===== src/rtl/chacha_pkg.sv =====
// Shared widths, block size default and state encodings for the ChaCha
// byte-serial host link.
package chacha_pkg;

  localparam int BYTE_W              = 8;
  localparam int WORD_W              = 32;
  localparam int BYTES_PER_WORD      = WORD_W / BYTE_W;
  localparam int IDX_W               = $clog2(BYTES_PER_WORD);
  localparam int BLOCK_WORDS_DEFAULT = 16;

  typedef enum logic {
    TX_IDLE = 1'b0,
    TX_SEND = 1'b1
  } tx_state_e;

  typedef enum logic {
    RX_COLLECT = 1'b0,
    RX_HOLD    = 1'b1
  } rx_state_e;

endpackage


===== src/rtl/chacha_rx_packer.sv =====
// Reassembles the core's LSB-first byte stream into 32-bit words and holds
// each word until the downstream consumer takes it.
module chacha_rx_packer
  import chacha_pkg::*;
(
  input  logic              clk,
  input  logic              rst_n,
  input  logic              flush,
  input  logic [BYTE_W-1:0] rx_byte,
  input  logic              rx_valid,
  output logic              rx_ready,
  output logic [WORD_W-1:0] out_word,
  output logic              out_valid,
  input  logic              out_ready,
  output logic              out_fire
);

  localparam logic [IDX_W-1:0] LAST_IDX = IDX_W'(BYTES_PER_WORD - 1);

  rx_state_e         state_q, state_d;
  logic [IDX_W-1:0]  idx_q, idx_d;
  logic [WORD_W-1:0] word_q, word_d;

  always_comb begin
    state_d   = state_q;
    idx_d     = idx_q;
    word_d    = word_q;
    rx_ready  = 1'b0;
    out_valid = 1'b0;
    out_fire  = 1'b0;
    if (flush) begin
      state_d = RX_COLLECT;
      idx_d   = '0;
    end else begin
      case (state_q)
        RX_COLLECT: begin
          rx_ready = 1'b1;
          if (rx_valid) begin
            for (int i = 0; i < BYTES_PER_WORD; i++) begin
              if (idx_q == IDX_W'(i)) word_d[i*BYTE_W +: BYTE_W] = rx_byte;
            end
            idx_d = idx_q + 1'b1;
            if (idx_q == LAST_IDX) state_d = RX_HOLD;
          end
        end
        RX_HOLD: begin
          out_valid = 1'b1;
          if (out_ready) begin
            out_fire = 1'b1;
            state_d  = RX_COLLECT;
            idx_d    = '0;
          end
        end
      endcase
    end
  end

  always_ff @(posedge clk or negedge rst_n) begin
    if (!rst_n) begin
      state_q <= RX_COLLECT;
      idx_q   <= '0;
      word_q  <= '0;
    end else begin
      state_q <= state_d;
      idx_q   <= idx_d;
      word_q  <= word_d;
    end
  end

  assign out_word = word_q;

endmodule


===== src/rtl/chacha_byte_host.sv =====
// Word-to-byte serializer towards the ChaCha core plus byte-to-word return
// path with per-block last-word flagging.
module chacha_byte_host
  import chacha_pkg::*;
#(
  parameter int BLOCK_WORDS = BLOCK_WORDS_DEFAULT
) (
  input  logic        clk,
  input  logic        rst_n,
  input  logic        flush,
  input  logic [31:0] in_word,
  input  logic        in_key,
  input  logic        in_valid,
  output logic        in_ready,
  output logic [7:0]  tx_byte,
  output logic        tx_key,
  output logic        tx_valid,
  input  logic        tx_ready,
  input  logic [7:0]  rx_byte,
  input  logic        rx_valid,
  output logic        rx_ready,
  output logic [31:0] out_word,
  output logic        out_valid,
  input  logic        out_ready,
  output logic        out_last
);

  localparam int               CNT_W    = $clog2(BLOCK_WORDS);
  localparam logic [CNT_W-1:0] CNT_LAST = CNT_W'(BLOCK_WORDS - 1);
  localparam logic [IDX_W-1:0] LAST_IDX = IDX_W'(BYTES_PER_WORD - 1);

  tx_state_e         tx_state_q, tx_state_d;
  logic [WORD_W-1:0] shift_q, shift_d;
  logic              key_q, key_d;
  logic [IDX_W-1:0]  tx_idx_q, tx_idx_d;
  logic [CNT_W-1:0]  cnt_q, cnt_d;
  logic              out_fire;
  logic              key_accept;

  always_comb begin
    tx_state_d = tx_state_q;
    shift_d    = shift_q;
    key_d      = key_q;
    tx_idx_d   = tx_idx_q;
    in_ready   = 1'b0;
    if (flush) begin
      tx_state_d = TX_IDLE;
      tx_idx_d   = '0;
    end else begin
      case (tx_state_q)
        TX_IDLE: begin
          in_ready = 1'b1;
          if (in_valid) begin
            shift_d    = in_word;
            key_d      = in_key;
            tx_idx_d   = '0;
            tx_state_d = TX_SEND;
          end
        end
        TX_SEND: begin
          if (tx_ready) begin
            shift_d  = shift_q >> BYTE_W;
            tx_idx_d = tx_idx_q + 1'b1;
            if (tx_idx_q == LAST_IDX) tx_state_d = TX_IDLE;
          end
        end
      endcase
    end
  end

  // Byte outputs come straight from flops so the core sees glitch-free pins.
  assign tx_valid = (tx_state_q == TX_SEND);
  assign tx_byte  = shift_q[BYTE_W-1:0];
  assign tx_key   = key_q;

  assign key_accept = in_valid & in_ready & in_key;

  // A key word starts a fresh block even if a word is consumed the same cycle.
  always_comb begin
    cnt_d = cnt_q;
    if (flush || key_accept) cnt_d = '0;
    else if (out_fire)       cnt_d = cnt_q + 1'b1;
  end

  always_ff @(posedge clk or negedge rst_n) begin
    if (!rst_n) begin
      tx_state_q <= TX_IDLE;
      shift_q    <= '0;
      key_q      <= 1'b0;
      tx_idx_q   <= '0;
      cnt_q      <= '0;
    end else begin
      tx_state_q <= tx_state_d;
      shift_q    <= shift_d;
      key_q      <= key_d;
      tx_idx_q   <= tx_idx_d;
      cnt_q      <= cnt_d;
    end
  end

  chacha_rx_packer u_rx_packer (
    .clk       (clk),
    .rst_n     (rst_n),
    .flush     (flush),
    .rx_byte   (rx_byte),
    .rx_valid  (rx_valid),
    .rx_ready  (rx_ready),
    .out_word  (out_word),
    .out_valid (out_valid),
    .out_ready (out_ready),
    .out_fire  (out_fire)
  );

  assign out_last = out_valid & (cnt_q == CNT_LAST);

endmodule


===== config.mk =====
export PLATFORM = ihp-sg13g2
export DESIGN_NAME = chacha_byte_host
export DESIGN_NICKNAME = d
export VERILOG_FILES = /design/src/rtl/chacha_pkg.sv /design/src/rtl/chacha_rx_packer.sv /design/src/rtl/chacha_byte_host.sv
export SDC_FILE = /design/constraint.sdc
export NUM_CORES = 1
export LEC_CHECK = 0
export BUFFER_PORTS_ARGS = -buffer_cell sg13g2_buf_2
export CORE_MARGIN = 35
export CORE_UTILIZATION = 48
export DETAILED_ROUTE_END_ITERATION = 6
export PLACE_DENSITY = 0.78
export SYNTH_ARGS = -nofsm -noshare
export SYNTH_HDL_FRONTEND = slang
export SYNTH_HIERARCHICAL = 1
export SYNTH_SLANG_ARGS = --single-unit
export TNS_END_PERCENT = 1

===== constraint.sdc =====
create_clock -name clk -period 0.9 [get_ports clk]
set_input_delay 0.135 -clock clk [delete_from_list [all_inputs] [get_ports clk]]
set_output_delay 0.135 -clock clk [all_outputs]
set_load 0.05 [all_outputs]

* After elaboration in Yosys (flattened, before gate mapping)
Index checks and enable logic that the tools add are counted.
** Storage, ports and cells
- Register bits after elaboration :: 75
- Input bits :: 48
- Output and inout port bits :: 46
- Logic and storage cells :: 74
** Cells by class
- Add/subtract/negate cells :: 3
- Equality and inequality tests :: 11
- Muxes and demuxes :: 32
- Bitwise logic cells :: 6
- Reductions and logical operators :: 11
** Operator list (count)
- $mux W32 :: 2
- $pmux W32 S2 :: 1
- $mux W1 :: 17
- $reduce_and A4 Y1 :: 4
- $mux W2 :: 6
- $ne A3 B3 Y1 const B :: 4
- $mux W4 :: 2
- $pmux W2 S2 :: 2
- $eq A2 B2 Y1 const B :: 3
- $reduce_and A3 Y1 :: 2
- $add A2 B1 Y2 const B :: 2
- $add A4 B1 Y4 const B :: 1
- $eq A4 B4 Y1 const B :: 1
- $ne A2 B2 Y1 const B :: 2
- $pmux W1 S2 :: 2
- $reduce_and A2 Y1 :: 2
- $and A1 B1 Y1 :: 3
- $not A1 Y1 :: 3
- $eq A2 B1 Y1 const B :: 1
- $logic_not A2 Y1 :: 1
- $reduce_bool A2 Y1 :: 1
- $logic_or A1 B1 Y1 :: 1

* Logic depth before layout (Yosys ltp)
Gate-level depths: netlist (run 1).
- Word-level depth :: 6
- Mapped depth :: 5
- Mapped depth without buffers :: 5

* Hierarchy
The synthesis (run 1) kept the hierarchy.
** Modules (own cells, without submodules)
- chacha_byte_host :: times used 1, cells each 155, area each 3650.5 um^2, sequential area each 1959.6 um^2
- chacha_rx_packer :: times used 1, cells each 91, area each 2565.6 um^2, sequential area each 1714.6 um^2

* Worst setup path after synthesis (run 1)
Ideal clock, no wire load.
- Path kind :: reg-to-output
- From :: register u_rx_packer.state_q
- To :: output out_last
- Arrival :: 1224 ps
- Required time :: 765 ps
- Setup slack :: -459 ps
- Stages on the path, launching flop included :: 4
- Buffers on the path :: 0
- Cell sequence :: dfrbpq_1 -> nor2b_1 -> nand4_1 -> nor2_1
** On the way
- Word-level cells in the longest chain between the ends :: 3
** Ends and longest elaborated chain
- from (decl) :: RTL line chacha_rx_packer.sv:20 : rx_state_e state_q, state_d;
- from (signal assigned) :: RTL line chacha_rx_packer.sv:64 : state_q <= state_d;
- $mux W1 :: RTL line chacha_rx_packer.sv:35 : case (state_q)
- $mux W1 :: RTL line chacha_rx_packer.sv:31 : if (flush) begin
- net out_valid :: RTL line chacha_byte_host.sv:23 : output logic out_valid,
- $and A1 B1 Y1 :: RTL line chacha_byte_host.sv:114 : assign out_last = out_valid & (cnt_q == CNT_LAST);
- to (decl) :: RTL line chacha_byte_host.sv:25 : output logic out_last
The timed path passes the listed nets, and every way through them passes these cells.

* Worst setup path after layout (run 1)
- From :: register u_rx_packer.state_q
- To :: output out_last
** On the way
- Word-level cells in the longest chain between the ends :: 3
** Ends and longest elaborated chain (RTL line)
- $mux W1 :: chacha_rx_packer.sv:35
- $mux W1 :: chacha_rx_packer.sv:31
- $and A1 B1 Y1 :: chacha_byte_host.sv:114
Every way passes these cells.

==> reports/qor_table.md, run 1 <==
| Parameter | This run | Unit |
|---|---|---|
| Outcome | finished, violations left | - |
| Violations in the final reports | fanout limit, setup timing | - |
| Cell area reported after detailed placement | 0.00720 | mm2 |
| Final Hold Vio Count | 0 | - |
| Number of sinks driven by the clock tree | 75 | - |
| Cell type with the highest aggregate area in the netlist | sg13g2_dfrbpq_1 | - |
| Area share of the largest cell type after synthesis | 0.591 | - |
| Via count | 2219 | - |
| Count of yosys warnings during synthesis | 4 | - |
| Number of storage elements in the synthesis netlist | 75 | - |
| Setup slack on the worst flop-to-flop path | -0.02 | ns |
| Detailed-routing iteration count for the pre-antenna-repair pass | 4 | - |
| Avg WL per Cell | 31.5 | um |
| Antenna violations before repair | 0 | - |
| Post-synthesis cell area | 0.00622 | mm2 |
| Final critical-path share of the clock period | 1.18 | - |
| Endpoint class of the critical path | output port | - |
| Count of nets after finishing | 439 | - |
| Worst hold-check path type | input port to flop | - |
| Post-layout power | 0.0105 | W |
| Part of the Yosys area used for sequential elements | 0.591 | - |
| Critical Path AT | 0.92 | ns |
| Effective utilization at floorplan | 0.498 | - |
| Number of setup violations in the final report | 20 | - |
| Clock latency on the worst-skew pair | 0.34 | ns |
| Gp weighted congestion | 0.501 | - |
| Transition time of the tightest slew-check pin | 0.208 | ns |
| Max-cap violations | 0 | - |
| Root Buffer | sg13g2_buf_4 | - |
| Worst setup margin | -0.158 | ns |
| Total CTS buffers | 17 | - |
| Leakage power | 349 | nW |
| Signed area change from the synthesized netlist to the final layout | 27.9 | % |
| Critical path required time | 0.76 | ns |
| Pins over their fanout limit | 1 | - |
| Critical path fanouts, max | 2 | - |
| Final Routed Wirelength | 12.7 | mm |
| IR Drop Worst-Case VDD | 9470 | uV |
| Tap cells | 0 | - |
| Highest achievable clock rate | 945 | MHz |
| HPWL after detailed placement | 10.1 | mm |
| Count of pins over their slew limit | 0 | - |
| Reg-to-Reg Start | u_rx_packer/state_q$_DFF_PN0_ | - |
| Overall global routing resource usage | 0.0517 | - |
| Clock-pin transition on the worst setup and hold timing paths | 0.03 | ns |
| Min Tclk post-route | 1.06 | ns |
| Startpoint-to-endpoint class of the critical path | flop to output port | - |
| Remaining global-route overflow | 0 | - |
| Startpoint type of the worst setup path | flop | - |
| Initial drt markers | 86 | - |
| Die footprint | 0.0338 | mm2 |
| End of the worst register-to-register path | u_rx_packer/out_word[31]$_DFFE_PN0P_ | - |
| Source of the critical timing path | u_rx_packer/state_q$_DFF_PN0_ | - |
| Clock Tree Buf Depth | 2 | - |
| Share of layout cells above drive strength 1 | 0.352 | - |
| Relative slew slack | 0.917 | - |
| First-pass GRT wire length | 18.7 | mm |
| TritonCTS clock tree | built | - |
| Final non-filler cell area | 0.00795 | mm2 |
| I/O pins | 94 | - |
| Via count of the first global-routing pass | 2444 | - |
| Top cells by area, synth | sg13g2_dfrbpq_1, sg13g2_mux2_1, sg13g2_buf_16, sg13g2_nor2b_1, sg13g2_buf_4 | - |
| Core box area | 0.0125 | mm2 |
| Maximum level of the CTS H-tree | 4 | - |
| I/O Buffers | 93 | - |
| Antenna cells | 0 | - |
| Number of different library cells in the post-synthesis netlist | 29 | - |
| Gate count after technology mapping | 246 | - |
| Final TNS setup | -0.670 | ns |
| Number of design rule violations left after detail routing | 0 | - |
| Reg2Reg Depth | 5 | - |
| Mean post-synth cell area | 25.3 | um2 |
| Net Count, Synth | 294 | - |
| Pin count of the biggest net entering global routing | 17 | - |
| End point of the critical path | out_last | - |
| X dimension of the die | 184 | um |
| Die Height | 184 | um |
| Antenna Nets Post-Route | 0 | - |
| Setup repair after global routing missed its margin | true | - |
| Number of rows in the core area | 29 | - |
| Cell Pwr Density | 1320 | mW/mm2 |
| Layout Skew | 0.00386 | ns |
| Vias/cell | 5.51 | - |
==> synth_stat cells <==
| cell type | count |
|---|---|
| sg13g2_inv_1 | 3 |
| sg13g2_dfrbpq_1 | 75 |
| sg13g2_nand2b_2 | 1 |
| sg13g2_nor2_1 | 10 |
| sg13g2_o21ai_1 | 2 |
| sg13g2_xor2_1 | 3 |
| sg13g2_and2_1 | 1 |
| sg13g2_buf_8 | 1 |
| sg13g2_nand4_1 | 3 |
| sg13g2_nor2b_2 | 1 |
| sg13g2_a21o_1 | 1 |
| sg13g2_a22oi_1 | 1 |
| sg13g2_a21oi_1 | 2 |
| sg13g2_nor3_1 | 1 |
| sg13g2_nor3_2 | 1 |
| sg13g2_nor2_2 | 1 |
| sg13g2_nor2b_1 | 10 |
| sg13g2_or2_2 | 1 |
| sg13g2_nand2b_1 | 4 |
| sg13g2_xnor2_1 | 3 |
| sg13g2_nand2_1 | 7 |
| sg13g2_nand2_2 | 1 |
| sg13g2_nand3_1 | 2 |
| sg13g2_mux2_1 | 91 |
| sg13g2_buf_2 | 1 |
| sg13g2_buf_16 | 3 |
| sg13g2_buf_4 | 5 |
| sg13g2_buf_1 | 9 |
| sg13g2_nand3b_1 | 2 |
==> sequential cells by signal, summed over array words and instances (netlist names) <==
register and count:
shift_q 32, u_rx_packer/idx_q 2, cnt_q 4, u_rx_packer/state_q 1, tx_idx_q 2, tx_key 1
tx_valid 1, u_rx_packer/out_word 32
==> power breakdown <==
part / switching, W / internal (W)
sequential: 0.000269 / 0.00555
clock: 0.000913 / 0.00147
combinational: 0.00136 / 0.000949
total: 0.00254 / 0.00797
==> critical path: stages (launching register included) <==
cell and delay, ns:
sg13g2_dfrbpq_2 0.19, sg13g2_nor2b_2 0.10, sg13g2_nand4_1 0.11, sg13g2_nor2_2 0.08
sg13g2_buf_8 0.10
==> area by class of cell <==
| cell class | count | area [um2] |
|---|---|---|
| clock buffers | 26 | 457 |
| clock inverters | 5 | 27.2 |
| fillers | 588 | 4520 |
| inverters | 3 | 16.3 |
| multi-input cells | 149 | 2230 |
| flip-flops and latches | 75 | 3680 |
| repair buffers | 145 | 1540 |
==> what timing repair did <==
action                                  4_1_cts  5_1_grt
setup buffers                                 2        0
endpoints found under the setup margin       18       63
hold buffers                                  6        4
pin swaps                                     2        1
gates resized for setup                      11        2
endpoints found under the hold margin         8        7
==> through the flow <==
step           setup WS [ns]   util  hold WS, ns  std cells
6_report              -0.158  0.637       0.0387        403
5_1_grt               -0.269  0.637       0.0192        403
4_1_cts               -0.186  0.631     0.000288        399
3_5_place_dp         -0.0119  0.578        0.309        360
3_3_place_gp         0.00681  0.578        0.295        360
2_1_floorplan         -0.154      -        0.188        246
==> worst min-delay path by stage <==
stage | slack (ns) | to | cells after the start | startpoint
floorplan | 0.19 | tx_idx_q[1]$_DFFE_PN0P_ | 1 | flush
global placement | 0.29 | tx_idx_q[1]$_DFFE_PN0P_ | 2 | tx_idx_q[1]$_DFFE_PN0P_
detailed placement | 0.31 | shift_q[6]$_DFFE_PN0P_ | 1 | shift_q[6]$_DFFE_PN0P_
CTS | 0.0003 | u_rx_packer/out_word[15]$_DFFE_PN0P_ | 2 | rx_byte[7]
global route | 0.02 | u_rx_packer/state_q$_DFF_PN0_ | 3 | rx_valid
finish | 0.04 | u_rx_packer/state_q$_DFF_PN0_ | 3 | rx_valid
==> placed cells by master, fill, tap and decap left out <==
cell	instances
sg13g2_buf_2	96
sg13g2_mux2_1	91
sg13g2_dfrbpq_1	73
sg13g2_buf_1	30
sg13g2_buf_8	23
sg13g2_buf_4	11
sg13g2_dlygate4sd3_1	10
sg13g2_nor2_1	9
sg13g2_nor2b_1	9
sg13g2_inv_1	8
sg13g2_nand2_1	7
sg13g2_nand2b_1	4
sg13g2_nand4_1	3
sg13g2_xor2_1	3
sg13g2_xnor2_1	3
sg13g2_nor2_2	2
sg13g2_a21oi_1	2
sg13g2_o21ai_1	2
sg13g2_nand3_1	2
sg13g2_dfrbpq_2	2
sg13g2_nor2b_2	2
sg13g2_nand3b_1	2
sg13g2_nor3_1	1
sg13g2_nand2b_2	1
sg13g2_a21o_1	1
sg13g2_a22oi_1	1
sg13g2_buf_16	1
sg13g2_and2_2	1
sg13g2_nor3_2	1
sg13g2_nand2_2	1
sg13g2_or2_2	1
==> logic make-up (layout without fill, tap and decap cells) <==
| group | after synthesis | in the layout | share of synthesized area |
|---|---|---|---|
| muxes | 91 | 91 | 0.266 |
| buffers and inverters | 22 | 179 | 0.0520 |
| DFF | 75 | 75 | 0.591 |
| AOI/OAI and AO/OA | 6 | 6 | 0.00963 |
| and+or+nand+nor | 46 | 46 | 0.0677 |
| xor gates and xnor gates | 6 | 6 | 0.0140 |
==> metal layers <==
metal   vias up  routed length (um)  global-route usage
Metal4        0                 110                   0
Metal2      993                7510               0.140
Metal1     1212                   -                   -
Metal3       14                5080              0.0741
Metal5        -                   0                   0
No activity file was read; power rests on OpenSTA's default activity.
==> run 2, diff against run 1 <==
--- a/config.mk
+++ b/config.mk
@@ -9,6 +9,7 @@
 export CORE_MARGIN = 35
 export CORE_UTILIZATION = 48
 export DETAILED_ROUTE_END_ITERATION = 6
+export MAX_ROUTING_LAYER = Metal4
 export PLACE_DENSITY = 0.78
 export SYNTH_ARGS = -nofsm -noshare
 export SYNTH_HDL_FRONTEND = slang
==> reports/qor_table.md, run 2 (same netlist as run 1, synthesis figures left out) <==
| Parameter | This run | Unit | Change |
|---|---|---|---|
| Antenna violations before repair | 0 | - | unchanged |
| Reg-to-Reg Start | u_rx_packer/state_q$_DFF_PN0_ | - |  |
| Hold Crit Endpoint | u_rx_packer/out_word[18]$_DFFE_PN0P_ | - |  |
| Sum of routed wire segments on Metal2 | 7.62 | mm | +1.5% |
| Relative slew slack | 0.916 | - | about the same |
| Final Hold Vio Count | 0 | - | unchanged |
| Critical Path AT | 0.92 | ns | about the same |
| Via count of the first global-routing pass | 2465 | - | +0.86% |
| Setup repair after global routing missed its margin | true | - |  |
| Commonest cells after routing, fill and taps aside | sg13g2_buf_2, sg13g2_mux2_1, sg13g2_dfrbpq_1, sg13g2_buf_1, sg13g2_buf_8 | - |  |
| Min Tclk post-route | 1.06 | ns | -0.00149 ns |
| Number of rows in the core area | 29 | - | unchanged |
| Layout Skew | 0.00321 | ns | -0.000647 ns |
| Worst hold stages | 2 | - | -1 |
| Metal4 track demand over resource | 0 | - | unchanged |
| Metal2 Usage GRT | 0.141 | - | +0.00103 |
| Gr busiest metal | Metal2 | - |  |
| Cell Pwr Density | 1320 | mW/mm2 | +0.19% |
| Initial drt markers | 84 | - | -2.3% |
| Worst hold-check path type | input port to flop | - |  |
| Clock Tree Buf Depth | 2 | - | unchanged |
| Root Buffer | sg13g2_buf_4 | - |  |
| Critical path fanouts, max | 2 | - | unchanged |
| Startpoint-to-endpoint class of the critical path | flop to output port | - |  |
| Endpoint class of the critical path | output port | - |  |
| Antenna cells | 0 | - | unchanged |
| Core box area | 0.0125 | mm2 | unchanged |
| Final Routed Wirelength | 12.7 | mm | +0.31% |
| Clock-pin transition on the worst setup and hold timing paths | 0.03 | ns | about the same |
| Startpoint of the tightest hold check path | rx_byte[2] | - |  |
| Gp weighted congestion | 0.618 | - | +23% |
| Reg2Reg Depth | 5 | - | unchanged |
| Die footprint | 0.0338 | mm2 | unchanged |
| Share of layout cells above drive strength 1 | 0.353 | - | +0.000877 |
| Final TNS setup | -0.795 | ns | -0.125 ns |
| Count of nets after finishing | 438 | - | -0.23% |
| Post-Place Cells | 360 | - | unchanged |
| Leakage power | 350 | nW | +0.11% |
| Detailed-routing iteration count for the pre-antenna-repair pass | 4 | - | unchanged |
| Highest achievable clock rate | 946 | MHz | +0.14% |
| Remaining global-route overflow | 0 | - | unchanged |
| End of the worst register-to-register path | u_rx_packer/out_word[31]$_DFFE_PN0P_ | - |  |
| Setup slack on the worst flop-to-flop path | -0.03 | ns | about the same |
| WL Metal3 | 5.08 | mm | about the same |
| Vias/cell | 5.56 | - | +1.0% |
| Number of setup violations in the final report | 18 | - | -10% |
| Worst setup margin | -0.157 | ns | +0.00149 ns |
| Pin count of the biggest net entering global routing | 17 | - | unchanged |
| Tap cells | 0 | - | unchanged |
| IR Drop Worst-Case VDD | 9490 | uV | +0.22% |
| Effective utilization at floorplan | 0.498 | - | unchanged |
| Outcome | finished, violations left | - |  |
| Die Height | 184 | um | unchanged |
| Overall global routing resource usage | 0.0716 | - | +0.0199 |
| Avg WL per Cell | 31.7 | um | +0.56% |
| Violations in the final reports | fanout limit, setup timing | - |  |
| Critical path required time | 0.76 | ns | about the same |
| Post-layout power | 0.0105 | W | about the same |
| X dimension of the die | 184 | um | unchanged |
| Routed length on Metal4 | 34 | um | -69% |
| Count of pins over their slew limit | 0 | - | unchanged |
| Signed area change from the synthesized netlist to the final layout | 27.6 | % |  |
| TritonCTS clock tree | built | - |  |
| Maximum level of the CTS H-tree | 4 | - | unchanged |
| GR Layer Usage Metal3 | 0.0736 | - | -0.000512 |
| I/O pins | 94 | - | unchanged |
| Most common cell after layout, fill and taps aside | sg13g2_buf_2 | - |  |
| Max-cap violations | 0 | - | unchanged |
| Pins over their fanout limit | 1 | - | unchanged |
| Via count | 2236 | - | +0.77% |
| Final critical-path share of the clock period | 1.17 | - | -0.00166 |
| First-pass GRT wire length | 18.7 | mm | +0.31% |
| HPWL after detailed placement | 10.1 | mm | unchanged |
| Startpoint type of the worst setup path | flop | - |  |
| I/O Buffers | 93 | - | unchanged |
| Count of placed standard cells in the final layout, fillers left out | 402 | - | -0.25% |
| Number of design rule violations left after detail routing | 0 | - | unchanged |
| Clock latency on the worst-skew pair | 0.34 | ns | about the same |
| Transition time of the tightest slew-check pin | 0.210 | ns | +0.00148 ns |
| Total CTS buffers | 17 | - | unchanged |
| Number of sinks driven by the clock tree | 75 | - | unchanged |
| Antenna Nets Post-Route | 0 | - | unchanged |
-- run 2: cell types whose count changed in the layout (fill, tap and decap cells not counted) --
cell / previous run / this run
sg13g2_dlygate4sd3_1: 10 / 9
-- run 2: worst max-delay path: stages, from the launching register on --
cell and delay (ns):
sg13g2_dfrbpq_2 0.19, sg13g2_nor2b_2 0.10, sg13g2_nand4_1 0.11, sg13g2_nor2_2 0.08
sg13g2_buf_8 0.10
-- run 2: how the worst max path moves through the flow --
stage,cells after the start,slack [ns],startpoint,end
after CTS,4,-0.19,u_rx_packer/state_q$_DFF_PN0_,out_last
after detailed placement,4,-0.01,tx_valid$_DFF_PN0_,shift_q[8]$_DFFE_PN0P_
after floorplan,5,-0.15,u_rx_packer/state_q$_DFF_PN0_,cnt_q[3]$_DFFE_PN0P_
after global routing,4,-0.26,u_rx_packer/state_q$_DFF_PN0_,out_last
final,4,-0.16,u_rx_packer/state_q$_DFF_PN0_,out_last
after global placement,5,0.007,u_rx_packer/state_q$_DFF_PN0_,cnt_q[3]$_DFFE_PN0P_
-- run 2: layout make-up --
type                       count  area [um2]
fill                         590        4540
sequential                    75        3680
multi-input combinational    149        2230
timing repair buffer         144        1530
clock buffer                  26         457
clock inverter                 5        27.2
inverter                       3        16.3
-- run 2: power breakdown --
| group | internal (W) | switching, W |
|---|---|---|
| clock | 0.00147 | 0.000914 |
| combinational | 0.000947 | 0.00136 |
| sequential | 0.00555 | 0.000268 |
| total | 0.00797 | 0.00254 |
-- run 2: metal layers --
layer | vias to the layer above | share of wire
Metal2 | 1014 | 0.60
Metal4 | 0 | 0.0027
Metal3 | 10 | 0.40
Metal1 | 1212 | -
Metal5 | - | 0
-- run 2: repair_timing --
item                                   in CTS  in global routing
setup endpoints to repair                  18                 60
pin swaps                                   2                  1
endpoints found under the hold margin       8                  5
setup buffers                               2                  0
gates resized for setup                    11                  2
hold buffers                                6                  3
-- run 2: through the flow --
| step | setup WS [ns] | hold slack [ns] | area [um2] | util |
|---|---|---|---|---|
| 2_1_floorplan | -0.154 | 0.188 | 6230 | - |
| 3_3_place_gp | 0.00681 | 0.295 | 7200 | 0.578 |
| 3_5_place_dp | -0.0119 | 0.309 | 7200 | 0.578 |
| 4_1_cts | -0.186 | 0.000288 | 7870 | 0.631 |
| 5_1_grt | -0.263 | -0.00319 | 7930 | 0.636 |
| 6_report | -0.157 | 0.0252 | 7930 | 0.636 |
